Note: the PDK is modified. The flow below ran on ASAP7 with modified .lib files, in which the cells' delays, pin capacitances and power were randomly rescaled. The results are therefore not those of the original ASAP7. The other PDK files (.lef, .gds, wire RC) are unchanged.

[src/rtl/data_memory_hs.sv]
// rtl/data_memory_hs.sv - data RAM with valid/ready request/response handshake, wait states and reset sweep
module data_memory_hs #(
  parameter int N              = 32,
  parameter int BYTES          = 256,
  parameter int WAIT           = 0,
  parameter bit CLEAR_ON_RESET = 1'b1
) (
  input  logic           i_clk,
  input  logic           i_arst_n,
  input  logic           i_req_valid,
  output logic           o_req_ready,
  input  logic           i_req_we,
  input  logic [31:0]    i_req_addr,
  input  logic [N-1:0]   i_req_wdata,
  input  logic [N/8-1:0] i_req_wstrb,
  output logic           o_rsp_valid,
  input  logic           i_rsp_ready,
  output logic [N-1:0]   o_rsp_rdata,
  output logic           o_rsp_err,
  output logic           o_clearing
);

  localparam int B     = N / 8;
  localparam int WORDS = BYTES / B;
  localparam int OFF   = $clog2(B);
  localparam int AW    = (WORDS > 1) ? $clog2(WORDS) : 1;
  // WAIT cycles spent in S_WAIT means the countdown starts at WAIT-1 and exits on zero
  localparam logic [3:0] WLOAD = (WAIT > 0) ? 4'(WAIT - 1) : 4'd0;

  typedef enum logic [1:0] {S_CLEAR, S_IDLE, S_WAIT, S_RESP} state_t;

  state_t        state_q, state_d;
  logic [AW-1:0] cnt_q;
  logic [3:0]    wcnt_q;
  logic [N-1:0]  mem [WORDS];
  logic [N-1:0]  rdata_q;
  logic          err_q;
  logic          accept;
  logic          addr_err;
  logic          mem_we;
  logic [AW-1:0] widx;

  assign accept   = (state_q == S_IDLE) && i_req_valid;
  assign addr_err = (i_req_addr[OFF-1:0] != '0) || (i_req_addr >= 32'(BYTES));
  assign widx     = i_req_addr[OFF +: AW];
  // Reset gating keeps a master driving during reset (sweep disabled) from touching the array
  assign mem_we   = accept && i_req_we && !addr_err && i_arst_n;

  assign o_req_ready = (state_q == S_IDLE);
  assign o_rsp_valid = (state_q == S_RESP);
  assign o_clearing  = (state_q == S_CLEAR);
  assign o_rsp_rdata = rdata_q;
  assign o_rsp_err   = err_q;

  // State register; reset restarts the sweep (or goes straight to idle without it)
  always_ff @(posedge i_clk or negedge i_arst_n) begin
    if (!i_arst_n) state_q <= CLEAR_ON_RESET ? S_CLEAR : S_IDLE;
    else           state_q <= state_d;
  end

  // Next-state decode for sweep, accept, wait countdown and response handshake
  always_comb begin
    state_d = state_q;
    case (state_q)
      S_CLEAR: if (cnt_q == AW'(WORDS - 1)) state_d = S_IDLE;
      S_IDLE:  if (accept) state_d = (WAIT > 0) ? S_WAIT : S_RESP;
      S_WAIT:  if (wcnt_q == '0) state_d = S_RESP;
      S_RESP:  if (i_rsp_ready) state_d = S_IDLE;
      default: state_d = S_IDLE;
    endcase
  end

  // Sweep word pointer and wait-state countdown
  always_ff @(posedge i_clk or negedge i_arst_n) begin
    if (!i_arst_n) begin
      cnt_q  <= '0;
      wcnt_q <= '0;
    end else begin
      if (state_q == S_CLEAR) cnt_q <= cnt_q + AW'(1);
      if (accept)                  wcnt_q <= WLOAD;
      else if (state_q == S_WAIT)  wcnt_q <= wcnt_q - 4'd1;
    end
  end

  // Response word and error flag are captured at accept and held until the handshake
  always_ff @(posedge i_clk or negedge i_arst_n) begin
    if (!i_arst_n) begin
      rdata_q <= '0;
      err_q   <= 1'b0;
    end else if (accept) begin
      err_q   <= addr_err;
      rdata_q <= (i_req_we || addr_err) ? '0 : mem[widx];
    end
  end

  // Array has no reset term: it is zeroed by the sweep or written lane-wise at accept
  always_ff @(posedge i_clk) begin
    if (state_q == S_CLEAR) begin
      mem[cnt_q] <= '0;
    end else if (mem_we) begin
      for (int k = 0; k < B; k++) begin
        if (i_req_wstrb[k]) mem[widx][8*k +: 8] <= i_req_wdata[8*k +: 8];
      end
    end
  end

endmodule

[config.mk]
export PLATFORM = asap7
export DESIGN_NAME = data_memory_hs
export DESIGN_NICKNAME = d
export VERILOG_FILES = /design/src/rtl/data_memory_hs.sv
export SDC_FILE = /design/constraint.sdc
export NUM_CORES = 2
export LEC_CHECK = 0
export ABC_CLOCK_PERIOD_IN_PS = 420
export BUFFER_PORTS_ARGS = -buffer_cell BUFx2_ASAP7_75t_R
export CAP_MARGIN = 5
export CORE_MARGIN = 0.75
export CORE_UTILIZATION = 45
export CORNER = TC
export DETAILED_ROUTE_END_ITERATION = 10
export PLACE_DENSITY_LB_ADDON = 0.15
export SLEW_MARGIN = 20
export SYNTH_ARGS = -nofsm -noshare
export SYNTH_HDL_FRONTEND = slang
export SYNTH_SLANG_ARGS = --single-unit
export TC_NLDM_LIB_FILES = /design/modified/asap7sc7p5t_AO_RVT_TT_nldm_211120.lib /design/modified/asap7sc7p5t_INVBUF_RVT_TT_nldm_220122.lib /design/modified/asap7sc7p5t_OA_RVT_TT_nldm_211120.lib /design/modified/asap7sc7p5t_SIMPLE_RVT_TT_nldm_211120.lib /design/modified/asap7sc7p5t_SEQ_RVT_TT_nldm_220123.lib
[constraint.sdc]
# times in ps, capacitances in fF
create_clock -name i_clk -period 420 [get_ports i_clk]
set_input_delay 84 -clock i_clk [delete_from_list [all_inputs] [get_ports i_clk]]
set_output_delay 84 -clock i_clk [all_outputs]
set_load 5 [all_outputs]
[asap7_excerpts/config.mk]
# Excerpt of asap7/config.mk
# The design's config.mk overrides what is set with ?=.
export DONT_USE_CELLS          = *x1p*_ASAP7* *xp*_ASAP7*
export DONT_USE_CELLS          += SDF* ICG*
export IO_PLACER_H             ?= M4
export IO_PLACER_V             ?= M5
export PLACE_DENSITY ?= 0.60
export MIN_ROUTING_LAYER       ?= M2
export MIN_CLK_ROUTING_LAYER   ?= M4
export MAX_ROUTING_LAYER       ?= M7
[asap7_excerpts/tech.lef]
# Excerpt of asap7/lef/asap7_tech_1x_201209.lef
LAYER M1
  TYPE ROUTING ;
  DIRECTION VERTICAL ;
  PITCH 0.036 ;
  WIDTH 0.018 ;
END M1
LAYER M2
  TYPE ROUTING ;
  DIRECTION HORIZONTAL ;
  WIDTH 0.018 ;
  PITCH 0.045 0.036 ;
END M2
LAYER M3
  TYPE ROUTING ;
  DIRECTION VERTICAL ;
  PITCH 0.036 ;
  WIDTH 0.018 ;
END M3
LAYER M4
  TYPE ROUTING ;
  DIRECTION HORIZONTAL ;
  PITCH 0.048 ;
  WIDTH 0.024 ;
END M4
LAYER M5
  TYPE ROUTING ;
  DIRECTION VERTICAL ;
  PITCH 0.048 ;
  WIDTH 0.024 ;
END M5
LAYER M6
  TYPE ROUTING ;
  DIRECTION HORIZONTAL ;
  PITCH 0.064 ;
  WIDTH 0.032 ;
END M6
LAYER M7
  TYPE ROUTING ;
  DIRECTION VERTICAL ;
  PITCH 0.064 ;
  WIDTH 0.032 ;
  TYPE ROUTING ;
  DIRECTION VERTICAL ;
END M7
# Excerpt of asap7/lef/asap7sc7p5t_28_R_1x_220121a.lef
SITE asap7sc7p5t
  CLASS CORE ;
  SIZE 0.054 BY 0.270 ;
END asap7sc7p5t
[asap7_excerpts/setRC.tcl]
# Excerpt of asap7/setRC.tcl
# kohm/um and fF/um, for estimates until the routed wires are extracted.
set_layer_rc -layer M2 -resistance 4.62311E-02 -capacitance 1.84542E-01
set_layer_rc -layer M3 -resistance 3.63251E-02 -capacitance 1.53955E-01
set_layer_rc -layer M4 -resistance 2.03083E-02 -capacitance 1.89434E-01
set_layer_rc -layer M5 -resistance 1.93005E-02 -capacitance 1.71593E-01
set_layer_rc -layer M6 -resistance 1.18619E-02 -capacitance 1.76146E-01
set_layer_rc -layer M7 -resistance 1.25311E-02 -capacitance 1.47030E-01
set_wire_rc -signal -resistance 3.23151E-02 -capacitance 1.73323E-01
set_wire_rc -clock -resistance 5.13971E-02 -capacitance 1.44549E-01
[asap7_excerpts/modified/cells.lib]
/* Modified .lib (not the original ASAP7 values) */
/* Excerpt of the modified library that the flow read. It holds, for a selection of cell families,
   the type with the most total area after synthesis. It also covers part of the worst setup path
   after layout. Some of that path's arcs have their delay table, with only the index points near
   the path's slews and loads. Further tables are examples, with their first few index points only.
   All files have the units and conditions of the first. Everything else is left out. */
/* /design/modified/asap7sc7p5t_AO_RVT_TT_nldm_211120.lib (modified) */
library (asap7sc7p5t_AO_RVT_TT_nldm_211120) {
  delay_model : table_lookup;
  capacitive_load_unit (1,ff);
  leakage_power_unit : "1pW";
  time_unit : "1ps";
  voltage_unit : "1V";
  nom_voltage : 0.7;
  lu_table_template (delay_template_7x7_x1) {
    variable_1 : input_net_transition;
    variable_2 : total_output_net_capacitance;
  }
  power_lut_template (power_template_7x7_x1) {
    variable_1 : input_transition_time;
    variable_2 : total_output_net_capacitance;
  }
  cell (AO21x2_ASAP7_75t_R) {
    area : 0.10206;
    pin (Y) {
      direction : output;
      function : "(A1 * A2) + (B)";
      timing () {
        related_pin : "A1";
        timing_sense : positive_unate;
        timing_type : combinational;
        cell_fall (delay_template_7x7_x1) {
          index_1 ("10, 20");
          index_2 ("5.76, 11.52");
          values ( \
            "26.1889, 33.7535", \
            "28.657, 36.2266" \
          );
        }
      }
    }
    pin (A1) {
      direction : input;
      capacitance : 0.422818;
    }
    pin (A2) {
      direction : input;
      capacitance : 0.434568;
    }
    pin (B) {
      direction : input;
      capacitance : 0.435059;
    }
  }
  cell (AOI21x1_ASAP7_75t_R) {
    area : 0.11664;
    leakage_power () {
      value : 201.865;
    }
    pin (Y) {
      direction : output;
      function : "(!A1 * !B) + (!A2 * !B)";
      timing () {
        related_pin : "A2";
        timing_sense : negative_unate;
        timing_type : combinational;
        cell_fall (delay_template_7x7_x1) {
          index_1 ("5, 10, 20");
          index_2 ("0.36, 0.72");
          values ( \
            "5.05255, 5.85825", \
            "5.92972, 6.76841", \
            "7.26254, 8.22368" \
          );
        }
      }
      internal_power () {
        related_pin : "B";
        when : "(!A1 * !A2)";
        rise_power (power_template_7x7_x1) {
          index_1 ("5, 10, 20");
          index_2 ("0.36, 0.72, 1.44");
          values ( \
            "0.164877, 0.167443, 0.170573", \
            "0.161143, 0.164334, 0.16722", \
            "0.160973, 0.160933, 0.161935" \
          );
        }
      }
    }
    pin (A1) {
      direction : input;
      capacitance : 0.845515;
    }
    pin (A2) {
      direction : input;
      capacitance : 0.7321;
    }
    pin (B) {
      direction : input;
      capacitance : 0.862121;
    }
  }
}
/* /design/modified/asap7sc7p5t_INVBUF_RVT_TT_nldm_220122.lib (modified) */
library (asap7sc7p5t_INVBUF_RVT_TT_nldm_211120) {
  lu_table_template (delay_template_7x7_x1) {
    variable_1 : input_net_transition;
    variable_2 : total_output_net_capacitance;
  }
  cell (BUFx2_ASAP7_75t_R) {
    area : 0.0729;
    leakage_power () {
      value : 155.526;
    }
    pin (Y) {
      direction : output;
      function : "A";
    }
    pin (A) {
      direction : input;
      capacitance : 0.384681;
    }
  }
  cell (BUFx3_ASAP7_75t_R) {
    area : 0.08748;
    pin (Y) {
      direction : output;
      function : "A";
      timing () {
        related_pin : "A";
        timing_sense : positive_unate;
        timing_type : combinational;
        cell_rise (delay_template_7x7_x1) {
          index_1 ("20, 40");
          index_2 ("1.44, 2.88");
          values ( \
            "18.7674, 20.949", \
            "23.5769, 25.8235" \
          );
        }
      }
    }
    pin (A) {
      direction : input;
      capacitance : 0.453305;
    }
  }
  cell (INVx1_ASAP7_75t_R) {
    area : 0.04374;
    leakage_power () {
      value : 112.549;
    }
    pin (Y) {
      direction : output;
      function : "!A";
      timing () {
        related_pin : "A";
        timing_sense : negative_unate;
        timing_type : combinational;
        cell_fall (delay_template_7x7_x1) {
          index_1 ("10, 20, 40");
          index_2 ("2.88, 5.76, 11.52");
          values ( \
            "10.8309, 17.6289, 31.2155", \
            "13.4332, 20.2188, 33.8713", \
            "17.9457, 25.5858, 39.1681" \
          );
        }
      }
    }
    pin (A) {
      direction : input;
      capacitance : 0.619928;
    }
  }
}
/* /design/modified/asap7sc7p5t_OA_RVT_TT_nldm_211120.lib (modified) */
library (asap7sc7p5t_OA_RVT_TT_nldm_211120) {
  lu_table_template (delay_template_7x7_x1) {
    variable_1 : input_net_transition;
    variable_2 : total_output_net_capacitance;
  }
  cell (OA211x2_ASAP7_75t_R) {
    area : 0.11664;
    leakage_power () {
      value : 305.801;
    }
    pin (Y) {
      direction : output;
      function : "(A1 * B * C) + (A2 * B * C)";
      timing () {
        related_pin : "A1";
        timing_sense : positive_unate;
        timing_type : combinational;
        cell_rise (delay_template_7x7_x1) {
          index_1 ("5, 10");
          index_2 ("1.44, 2.88, 5.76");
          values ( \
            "16.932, 19.6266, 24.1256", \
            "17.8389, 20.5369, 25.0305" \
          );
        }
      }
    }
    pin (A1) {
      direction : input;
      capacitance : 0.42464;
    }
    pin (A2) {
      direction : input;
      capacitance : 0.44971;
    }
    pin (B) {
      direction : input;
      capacitance : 0.342616;
    }
    pin (C) {
      direction : input;
      capacitance : 0.351875;
    }
  }
}
/* /design/modified/asap7sc7p5t_SIMPLE_RVT_TT_nldm_211120.lib (modified) */
library (asap7sc7p5t_SIMPLE_RVT_TT_nldm_211120) {
  lu_table_template (delay_template_7x7_x1) {
    variable_1 : input_net_transition;
    variable_2 : total_output_net_capacitance;
  }
  power_lut_template (power_template_7x7_x1) {
    variable_1 : input_transition_time;
    variable_2 : total_output_net_capacitance;
  }
  cell (AND3x1_ASAP7_75t_R) {
    area : 0.08748;
    leakage_power () {
      value : 141.064;
    }
    pin (Y) {
      direction : output;
      function : "(A * B * C)";
      timing () {
        related_pin : "A";
        timing_sense : positive_unate;
        timing_type : combinational;
        cell_rise (delay_template_7x7_x1) {
          index_1 ("5, 10");
          index_2 ("0.72, 1.44, 2.88");
          values ( \
            "17.3035, 20.2916, 25.4018", \
            "18.3272, 21.3527, 26.4042" \
          );
        }
      }
      internal_power () {
        related_pin : "C";
        rise_power (power_template_7x7_x1) {
          index_1 ("5, 10, 20");
          index_2 ("0.72, 1.44");
          values ( \
            "0.0932653, 0.0973337", \
            "0.0901984, 0.0940803", \
            "0.0856769, 0.089199" \
          );
        }
      }
    }
    pin (A) {
      direction : input;
      capacitance : 0.495394;
    }
    pin (B) {
      direction : input;
      capacitance : 0.464533;
    }
    pin (C) {
      direction : input;
      capacitance : 0.463924;
    }
  }
  cell (NAND2x1_ASAP7_75t_R) {
    area : 0.08748;
    leakage_power () {
      value : 115.869;
    }
    pin (Y) {
      direction : output;
      function : "(!A) + (!B)";
    }
    pin (A) {
      direction : input;
      capacitance : 0.752539;
    }
    pin (B) {
      direction : input;
      capacitance : 0.752652;
    }
  }
  cell (NAND2x2_ASAP7_75t_R) {
    area : 0.1458;
    pin (Y) {
      direction : output;
      function : "(!A) + (!B)";
      timing () {
        related_pin : "A";
        timing_sense : negative_unate;
        timing_type : combinational;
        cell_rise (delay_template_7x7_x1) {
          index_1 ("20, 40");
          index_2 ("2.88, 5.76");
          values ( \
            "12.3354, 16.1937", \
            "16.687, 21.1768" \
          );
        }
      }
    }
    pin (A) {
      direction : input;
      capacitance : 1.46076;
    }
    pin (B) {
      direction : input;
      capacitance : 1.55004;
    }
  }
  cell (NOR2x1_ASAP7_75t_R) {
    area : 0.08748;
    leakage_power () {
      value : 102.578;
    }
    pin (Y) {
      direction : output;
      function : "(!A * !B)";
      timing () {
        related_pin : "A";
        timing_sense : negative_unate;
        timing_type : combinational;
        cell_rise (delay_template_7x7_x1) {
          index_1 ("5, 10");
          index_2 ("0.72, 1.44");
          values ( \
            "6.93212, 9.02769", \
            "8.05518, 10.1673" \
          );
        }
      }
    }
    pin (A) {
      direction : input;
      capacitance : 0.921251;
    }
    pin (B) {
      direction : input;
      capacitance : 0.935806;
    }
  }
  cell (OR3x1_ASAP7_75t_R) {
    area : 0.08748;
    leakage_power () {
      value : 110.641;
    }
    pin (Y) {
      direction : output;
      function : "(A) + (B) + (C)";
    }
    pin (A) {
      direction : input;
      capacitance : 0.485037;
    }
    pin (B) {
      direction : input;
      capacitance : 0.453511;
    }
    pin (C) {
      direction : input;
      capacitance : 0.453745;
    }
  }
  cell (OR5x1_ASAP7_75t_R) {
    area : 0.11664;
    pin (Y) {
      direction : output;
      function : "(A) + (B) + (C) + (D) + (E)";
      timing () {
        related_pin : "C";
        timing_sense : positive_unate;
        timing_type : combinational;
        cell_fall (delay_template_7x7_x1) {
          index_1 ("10, 20");
          index_2 ("0.72, 1.44, 2.88, 5.76");
          values ( \
            "42.3664, 46.7082, 53.6876, 65.0843", \
            "44.3153, 48.6708, 55.6576, 67.0413" \
          );
        }
      }
    }
    pin (A) {
      direction : input;
      capacitance : 0.423662;
    }
    pin (B) {
      direction : input;
      capacitance : 0.385127;
    }
    pin (C) {
      direction : input;
      capacitance : 0.383765;
    }
    pin (D) {
      direction : input;
      capacitance : 0.384282;
    }
    pin (E) {
      direction : input;
      capacitance : 0.414874;
    }
  }
  cell (TIEHIx1_ASAP7_75t_R) {
    area : 0.04374;
    leakage_power () {
      value : 1.9115;
    }
    pin (H) {
      direction : output;
      function : "1";
    }
  }
  cell (XNOR2x2_ASAP7_75t_R) {
    area : 0.16038;
    leakage_power () {
      value : 416.305;
    }
    pin (Y) {
      direction : output;
      function : "(A * B) + (!A * !B)";
      timing () {
        related_pin : "A";
        timing_sense : positive_unate;
        timing_type : combinational;
        when : "B";
        cell_rise (delay_template_7x7_x1) {
          index_1 ("5, 10, 20");
          index_2 ("1.44, 2.88, 5.76");
          values ( \
            "15.194, 17.7582, 22.1617", \
            "15.9951, 18.559, 22.9634", \
            "17.5549, 20.1103, 24.4984" \
          );
        }
      }
    }
    pin (A) {
      direction : input;
      capacitance : 0.855936;
    }
    pin (B) {
      direction : input;
      capacitance : 0.827506;
    }
  }
}
/* /design/modified/asap7sc7p5t_SEQ_RVT_TT_nldm_220123.lib (modified) */
library (asap7sc7p5t_SEQ_RVT_TT_nldm_220123) {
  lu_table_template (delay_template_7x7) {
    variable_1 : input_net_transition;
    variable_2 : total_output_net_capacitance;
  }
  power_lut_template (passive_power_template_7x1) {
    variable_1 : input_transition_time;
  }
  cell (DFFASRHQNx1_ASAP7_75t_R) {
    area : 0.37908;
    pin (QN) {
      direction : output;
      function : "IQN";
      timing () {
        related_pin : "CLK";
        timing_sense : non_unate;
        timing_type : rising_edge;
        cell_rise (delay_template_7x7) {
          index_1 ("10, 20");
          index_2 ("0.72, 1.44");
          values ( \
            "48.2397, 52.958", \
            "51.2932, 56.0272" \
          );
        }
      }
    }
    pin (CLK) {
      direction : input;
      capacitance : 0.416609;
    }
    pin (D) {
      direction : input;
      capacitance : 0.505511;
    }
    pin (RESETN) {
      direction : input;
      capacitance : 0.665811;
    }
    pin (SETN) {
      direction : input;
      capacitance : 0.971505;
    }
    ff (IQN,IQNN) {
      clear : "!SETN";
      clocked_on : "CLK";
      next_state : "!D";
      preset : "!RESETN";
    }
  }
  cell (DFFHQNx1_ASAP7_75t_R) {
    area : 0.2916;
    leakage_power () {
      value : 415.824;
    }
    pin (QN) {
      direction : output;
      function : "IQN";
    }
    pin (CLK) {
      direction : input;
      capacitance : 0.427262;
      internal_power () {
        when : "(!D * !QN)";
        fall_power (passive_power_template_7x1) {
          index_1 ("5, 10, 20");
          values ( \
            "0.344302, 0.342243, 0.338704" \
          );
        }
      }
    }
    pin (D) {
      direction : input;
      capacitance : 0.50294;
    }
    ff (IQN,IQNN) {
      clocked_on : "CLK";
      next_state : "!D";
    }
  }
}
Results with the modified .lib:
Yosys cells after proc, flatten, opt, wreduce, memory -nomap -nowiden
Memories as Yosys holds them, arrays and structs flattened.
Index checks and enable logic that the tools add are counted.

word-level totals
  logic and storage cells = 59
  input port bits = 73
  bits in writable memories = 2048
  memories = 1
  register bits after elaboration = 45

cells by class
  $add $sub $neg = 2
  equality and inequality tests = 8
  reductions and logical operators = 13
  multiplexer cells = 29
  $lt $le $gt $ge = 1

memories
  memory  depth  width  rd ports  clocked after Yosys merged registers in  wr ports  line  RTL
  mem     64     32     1         0                                        1         35    logic [N-1:0] mem [WORDS];

operators by type and width
  operator                                                                  number
  32-bit two-way mux                                                        2
  32-bit by 9-bit >= comparator with 1-bit output (second input constant)   1
  32-bit OR reduction                                                       1
  1-bit two-way mux                                                         18
  4-bit two-way mux                                                         3
  2-bit two-way mux                                                         4
  2-bit case mux with 4 select lines                                        1
  6-bit by 1-bit adder with 6-bit output (second input constant)            1
  6-bit equality test (second input constant)                               1
  6-bit two-way mux                                                         1
  2-bit by 1-bit inequality test with 1-bit output (second input constant)  3
  2-bit equality test (second input constant)                               2
  1-bit logical AND                                                         4
  4-bit logical NOT                                                         1
  4-bit AND reduction                                                       1
  2-bit nonzero test                                                        2
  4-bit by 1-bit subtractor with 4-bit output (second input constant)       1
  2-bit by 1-bit equality test with 1-bit output (second input constant)    1
  2-bit logical NOT                                                         1
  1-bit logical OR                                                          2
  2-bit inequality test (second input constant)                             1
  1-bit logical NOT                                                         1

Depth between registers and ports, before layout
  depth in word-level cells = 10
  mapped depth = 13
  depth with buffers taken out = 7

Least setup slack after synthesis
No wires, ideal clock.

  path type = input-to-reg
  start = input i_req_addr[26]
  end = memory mem[13][24]
  stages = 10
  buffers on the path = 3
  data arrival time = 365.7 ps
  setup slack = 35.9 ps
  library setup time = 18.4 ps
  cell sequence = OR4x1 OR5x1 OR3x1 OR5x1 AO21x1 BUFx3 BUFx3 BUFx3 AND3x1 AOI21x1

between the ends
  cells in the longest elaborated chain, start to end = 10
  elaborated cells between the ends (all ways) = 21

RTL lines
  what                                                        line  RTL
  from (decl)                                                 13    input logic [31:0] i_req_addr,
  32-bit by 9-bit >= comparator with 1-bit output (*)         44    assign addr_err = (i_req_addr[OFF-1:0] != '0) || (i_req_addr >= 32'(BYTES));
  1-bit logical OR (*)                                        44
  1-bit logical NOT (*)                                       47    assign mem_we = accept && i_req_we && !addr_err && i_arst_n;
  1-bit logical AND (*) (2 in series)                         47
  1-bit two-way mux                                           100   end else if (mem_we) begin
  1-bit two-way mux                                           98    if (state_q == S_CLEAR) begin
  1-bit two-way mux (implied by the code)                     102   if (i_req_wstrb[k]) mem[widx][8*k +: 8] <= i_req_wdata[8*k +: 8];
  32-bit OR reduction (no line)                               n/a
  32-bit two-way mux (no line), or another cell as far along  n/a
  to (decl)                                                   35

Mark *: on every way between the ends. The rest lies on a longest branch, timed or not.

Worst setup path in the final report
  start = register state_q[1]
  end = memory mem[44][11]

between the ends
  cells in the longest elaborated chain, start to end = 10
  elaborated cells between the ends (all ways) = 24

RTL lines
  what                                                        line  RTL
  from (decl)                                                 32    state_t state_q, state_d;
  from (signal assigned)                                      57    if (!i_arst_n) state_q <= CLEAR_ON_RESET ? S_CLEAR : S_IDLE;
  from (signal assigned)                                      58    else state_q <= state_d;
  2-bit by 1-bit equality test with 1-bit output              43    assign accept = (state_q == S_IDLE) && i_req_valid;
  1-bit logical AND                                           43
  1-bit logical AND (3 in series)                             47
  1-bit two-way mux                                           100
  1-bit two-way mux                                           98
  1-bit two-way mux (implied by the code)                     102
  32-bit OR reduction (no line)                               n/a
  32-bit two-way mux (no line), or another cell as far along  n/a

Several ways; a longest one is shown, not always the timed one.

Use of the excerpt's cells after synthesis
cells by type
  library cell                   number  area (sq um)
  DFFHQNx1                       2048    597.197
  AOI21x1                        1394    162.596
  AND3x1                         1480    129.470
  BUFx2                          1418    103.372
  OA211x2                        818     95.412
  NAND2x1                        798     69.809
  BUFx3                          467     40.853
  INVx1                          738     32.280
  NAND2x2                        196     28.577
  OR3x1                          224     19.596
  DFFASRHQNx1                    45      17.059
  OR5x1                          38      4.432
  XNOR2x2                        4       0.642
  NOR2x1                         7       0.612
  TIEHIx1                        1       0.044
  types not in the excerpt (21)  2626    260.632
  total                          12302   1562.582

Slew, load and delay along the final worst setup path
With extracted wires. A load is pins plus wire; the timer also models wire resistance, so a delay can differ from the table's value at that load.

launch
  path type = reg-to-reg
  clock arrival at the launching flip-flop = 107.9 ps

arc by arc
  library cell  timing arc  edge in and out  wire delay to the input (ps)  input slew (ps)  fanout  load capacitance (fF)  cell delay (ps)  output arrival (ps)
  DFFASRHQNx1   CLK to QN   rise to rise     0.0                           15.0             2       1.15                   52.6             160.5
  INVx1         A to Y      rise to fall     0.1                           21.1             5       3.56                   15.1             175.7
  OR3x1         A to Y      fall to fall     0.4                           21.1             3       3.42                   39.5             215.5
  OR3x1         A to Y      fall to fall     0.5                           29.7             1       0.52                   30.1             246.1
  OR5x1         C to Y      fall to fall     0.0                           10.3             1       2.03                   49.4             295.6
  BUFx6f        A to Y      fall to fall     0.4                           25.5             8       5.55                   22.1             318.1
  AO21x2        A1 to Y     fall to fall     2.1                           13.1             6       11.09                  33.1             353.4
  BUFx6f        A to Y      fall to fall     1.7                           34.9             10      14.63                  28.4             383.5
  BUFx6f        A to Y      fall to fall     7.4                           31.6             18      16.31                  26.3             417.2
  NAND2x2       A to Y      fall to rise     9.8                           38.7             8       5.66                   20.4             447.4
  BUFx3         A to Y      rise to rise     0.5                           24.5             1       0.85                   18.9             466.9
  AOI21x1       A2 to Y     rise to fall     0.1                           6.9              1       0.57                   5.9              472.8

at the end point
  data arrival time = 472.9 ps
  data required time = 514.6 ps
  setup slack = 41.7 ps

Results with the modified .lib:
==> impl_summary.txt <==
----------------------------------------------------
[Synth]
  Seq cells post-synth ... 2093
  Cell taking the most area after synthesis ... DFFHQNx1_ASAP7_75t_R
  Post-synthesis instance area ... 1560 sq um
  Yosys warning total ... 1
  Post-synthesis sequential area ratio ... 39.3%
  Cell types occupying the most area after synthesis ... DFFHQNx1_ASAP7_75t_R 38%, AOI21x1_ASAP7_75t_R 10%, AND3x1_ASAP7_75t_R 8.3%, BUFx2_ASAP7_75t_R 6.6%, OA211x2_ASAP7_75t_R 6.1%
  Leading cell types by count after synthesis ... 2048 x DFFHQNx1_ASAP7_75t_R, 1480 x AND3x1_ASAP7_75t_R, 1418 x BUFx2_ASAP7_75t_R
  Most common cell in the netlist ... DFFHQNx1_ASAP7_75t_R
  Primary FF master, synth ... DFFHQNx1_ASAP7_75t_R
  Syn avg cell area ... 0.127 sq um
  Cell count after synthesis ... 12302
  Post-synth ARST share ... 2.15%
  Share of Yosys cell area claimed by the top area cell type ... 38.2%
  Number of distinct library cells after synthesis ... 36

[Cells and area]
  Proportion of layout cells with a drive suffix above 1 ... 25.9%
  Net total in the final layout ... 11843
  Share of the core filled with cells in the final layout ... 47.6%
  Number of antenna diodes ... 0
  Area growth syn-to-layout ... 5.53%
  Non-filler instance count after layout ... 12540

[GRT]
  GR Overflow Total ... 0
  Total routing resource utilization after global routing ... 15.0%
  Maximum number of pins on one net before global-route repair ... 64
  First-pass GRT wire length ... 66900 um
  Via count of the first global-routing pass ... 99503

[Clock network]
  Clock Latency Late Sink ... 108 ps
  Clk pin slew, worst setup/hold paths ... 15 ps
  Maximum clock path buffer count ... 4
  Buffer type at the clock tree root ... BUFx16f_ASAP7_75t_R
  Number of levels the H-tree was split into ... 4
  CTS tree ... done
  # clock sinks ... 2093
  Number of clock buffers inserted by TritonCTS ... 155

[Floorplan]
  Width of the die ... 60.4 um
  Overall die height ... 60.4 um
  Initial cell density of the core ... 45.1%
  Ports placed on the boundary ... 109
  Site row count ... 218
  Core region area ... 3470 sq um
  Die area ... 3650 sq um

[Drt]
  DR iter-0 viols ... 2854
  Wire length per cell after detailed routing ... 3.83 um
  Routed Wire Length ... 48000 um
  Post-detailed-route DRC marker count ... 0
  Length of the first detailed-routing pass in iterations ... 5
  Total number of vias ... 117539
  Vias per Instance ... 9.37
  Antenna-violating nets left ... 0

[STA]
  Fraction of the cycle the final worst path needs ... 90.1%
  Normalized max-slew margin ... 28.7%
  Fin crit period ... 378 ps
  Number of failing hold endpoints at the final stage ... 0
  Number of setup violations in the final report ... 0
  Final max-slew violation count ... 0
  Setup repair after global routing missed its margin ... no
  Clock tree skew after final layout ... 11.5 ps
  Max Clock Freq ... 2640 MHz
  Worst-Margin Slew ... 228 ps
  Hold Worst Slack ... 24.2 ps

[Critical path]
  Maximum fanout encountered on the critical timing path ... 18
  Critical path startpoint ... state_q[1]$_DFFE_PN0P_
  Endpoint kind of the worst setup timing path ... register
  Type of origin of the critical path ... register
  Data arrival time of the critical path ... 473 ps
  Data required time at the worst endpoint ... 515 ps
  Reg2reg start ... state_q[1]$_DFFE_PN0P_
  Type of the setup path with the least slack ... register to register

[Place]
  HPWL after detailed placement ... 33100 um
  Port bufs ... 108
  Final weighted congestion of routability-driven global placement ... 0.602
  Post-Place Cells ... 12261

[Pwr]
  Peak VDD IR ... 3980 uV
  Total power ... 10.7 mW
  Power Density ... 6470 nW/um^2
  Leak Pwr ... 2680 nW

[Min path]
  Hold crit path type ... primary input to asynchronous set/reset pin

[Run status]
  Status ... finished, final reports clean

[Run]
  Max_cap viols ... 0

----------------------------------------------------
==> through the flow <==
stage               setup TNS (ps)  area (sq um)  worst slack (ps)
detailed placement           -7082          1570             -16.3
global placement             -7752          1570             -16.8
floorplan                        0          1560              35.9
finish                           0          1650              41.7
CTS                              0          1650              35.9
global route                     0          1650              39.2
==> cells by family after synthesis <==
kind of cell              share of synthesized area (%)
AOI/OAI and AO/OA                                  25.2
xor gates and xnor gates                         0.0411
and+or+nand+nor                                    23.5
DFF                                                39.3
other                                           0.00280
buffers and inverters                              12.0
==> cell type report <==
class	instances	area [sq um]
tap	656	19.1
sequential	2093	614
inverter	738	32.4
tie	45	1.97
clock inverter	38	2.80
fill	16947	1820
multi-input combinational	7524	761
timing repair buffer	1213	137
clock buffer	233	80.7
==> worst max-delay path, stage by stage, from the launching register on <==
cell and delay (ps):
DFFASRHQNx1_ASAP7_75t_R 53, INVx1_ASAP7_75t_R 15, OR3x1_ASAP7_75t_R 39, OR3x1_ASAP7_75t_R 30
OR5x1_ASAP7_75t_R 49, BUFx6f_ASAP7_75t_R 22, AO21x2_ASAP7_75t_R 33, BUFx6f_ASAP7_75t_R 28
BUFx6f_ASAP7_75t_R 26, NAND2x2_ASAP7_75t_R 20, BUFx3_ASAP7_75t_R 19, AOI21x1_ASAP7_75t_R 6
==> cells in the final DEF (no fill, tap or decap), types with 3 or more instances in the layout <==
cell / count
INVx4_ASAP7_75t_R: 8
AOI211x1_ASAP7_75t_R: 63
AND4x1_ASAP7_75t_R: 687
AOI21x1_ASAP7_75t_R: 1394
AND5x1_ASAP7_75t_R: 18
AO21x2_ASAP7_75t_R: 8
OA21x2_ASAP7_75t_R: 111
AO21x1_ASAP7_75t_R: 1054
DFFASRHQNx1_ASAP7_75t_R: 45
INVx1_ASAP7_75t_R: 734
AO32x1_ASAP7_75t_R: 26
OR3x1_ASAP7_75t_R: 224
NAND2x2_ASAP7_75t_R: 196
INVx2_ASAP7_75t_R: 29
BUFx3_ASAP7_75t_R: 573
AND3x1_ASAP7_75t_R: 1480
AO33x2_ASAP7_75t_R: 3
NOR2x1_ASAP7_75t_R: 7
NAND2x1_ASAP7_75t_R: 798
TIEHIx1_ASAP7_75t_R: 45
BUFx24_ASAP7_75t_R: 155
OAI21x1_ASAP7_75t_R: 37
BUFx6f_ASAP7_75t_R: 578
OR5x1_ASAP7_75t_R: 38
BUFx2_ASAP7_75t_R: 117
BUFx16f_ASAP7_75t_R: 17
AO221x1_ASAP7_75t_R: 18
OR2x2_ASAP7_75t_R: 131
OA33x2_ASAP7_75t_R: 30
DFFHQNx1_ASAP7_75t_R: 2048
XNOR2x2_ASAP7_75t_R: 4
AND2x2_ASAP7_75t_R: 293
OA211x2_ASAP7_75t_R: 818
OR4x1_ASAP7_75t_R: 45
OAI22x1_ASAP7_75t_R: 35
==> report_power, final <==
part	internal (mW)	switching (mW)	total, mW
Combinational	0.277	0.413	0.692
Sequential	3.52	0.000195	3.53
Clock	4.34	2.10	6.45
==> per-layer routing <==
layer / global-route usage [%] / wire (um)
M2: 35.0 / 17300
M3: 31.1 / 23600
M4: 4.30 / 5840
M5: 2.58 / 1300
M6: 0.0519 / 23
M7: 0 / 4
==> worst paths after layout <==
| kind | end | slack [ps] | cells after the start |
|---|---|---|---|
| setup / recovery | mem[44][11]$_DFFE_PP_ | 42 | 11 |
| min in group i_clk | mem[60][30]$_DFFE_PP_ | 25 | 3 |
| max in group asynchronous | o_rsp_rdata[1]$_DFFE_PN0P_ | 319 | 4 |
| setup reg to reg | mem[44][11]$_DFFE_PP_ | 42 | 11 |
| hold / removal | wcnt_q[1]$_DFFE_PN0P_ | 24 | 4 |
| hold reg to reg | mem[21][20]$_DFFE_PP_ | 43 | 1 |
==> registers in the layout, indices dropped and copies added, names as in the netlist <==
signal and count:
cnt_q 6, mem 2048, o_rsp_err 1, o_rsp_rdata 32
state_q 2, wcnt_q 4
==> repair_timing <==
action	CTS	global route
endpoints found under the setup margin	0	0
resized for setup	0	0
hold buffers	8	0
setup buffers	0	0
endpoints found under the hold margin	40	0
Note: power is estimated with default switching activity, not from simulation.
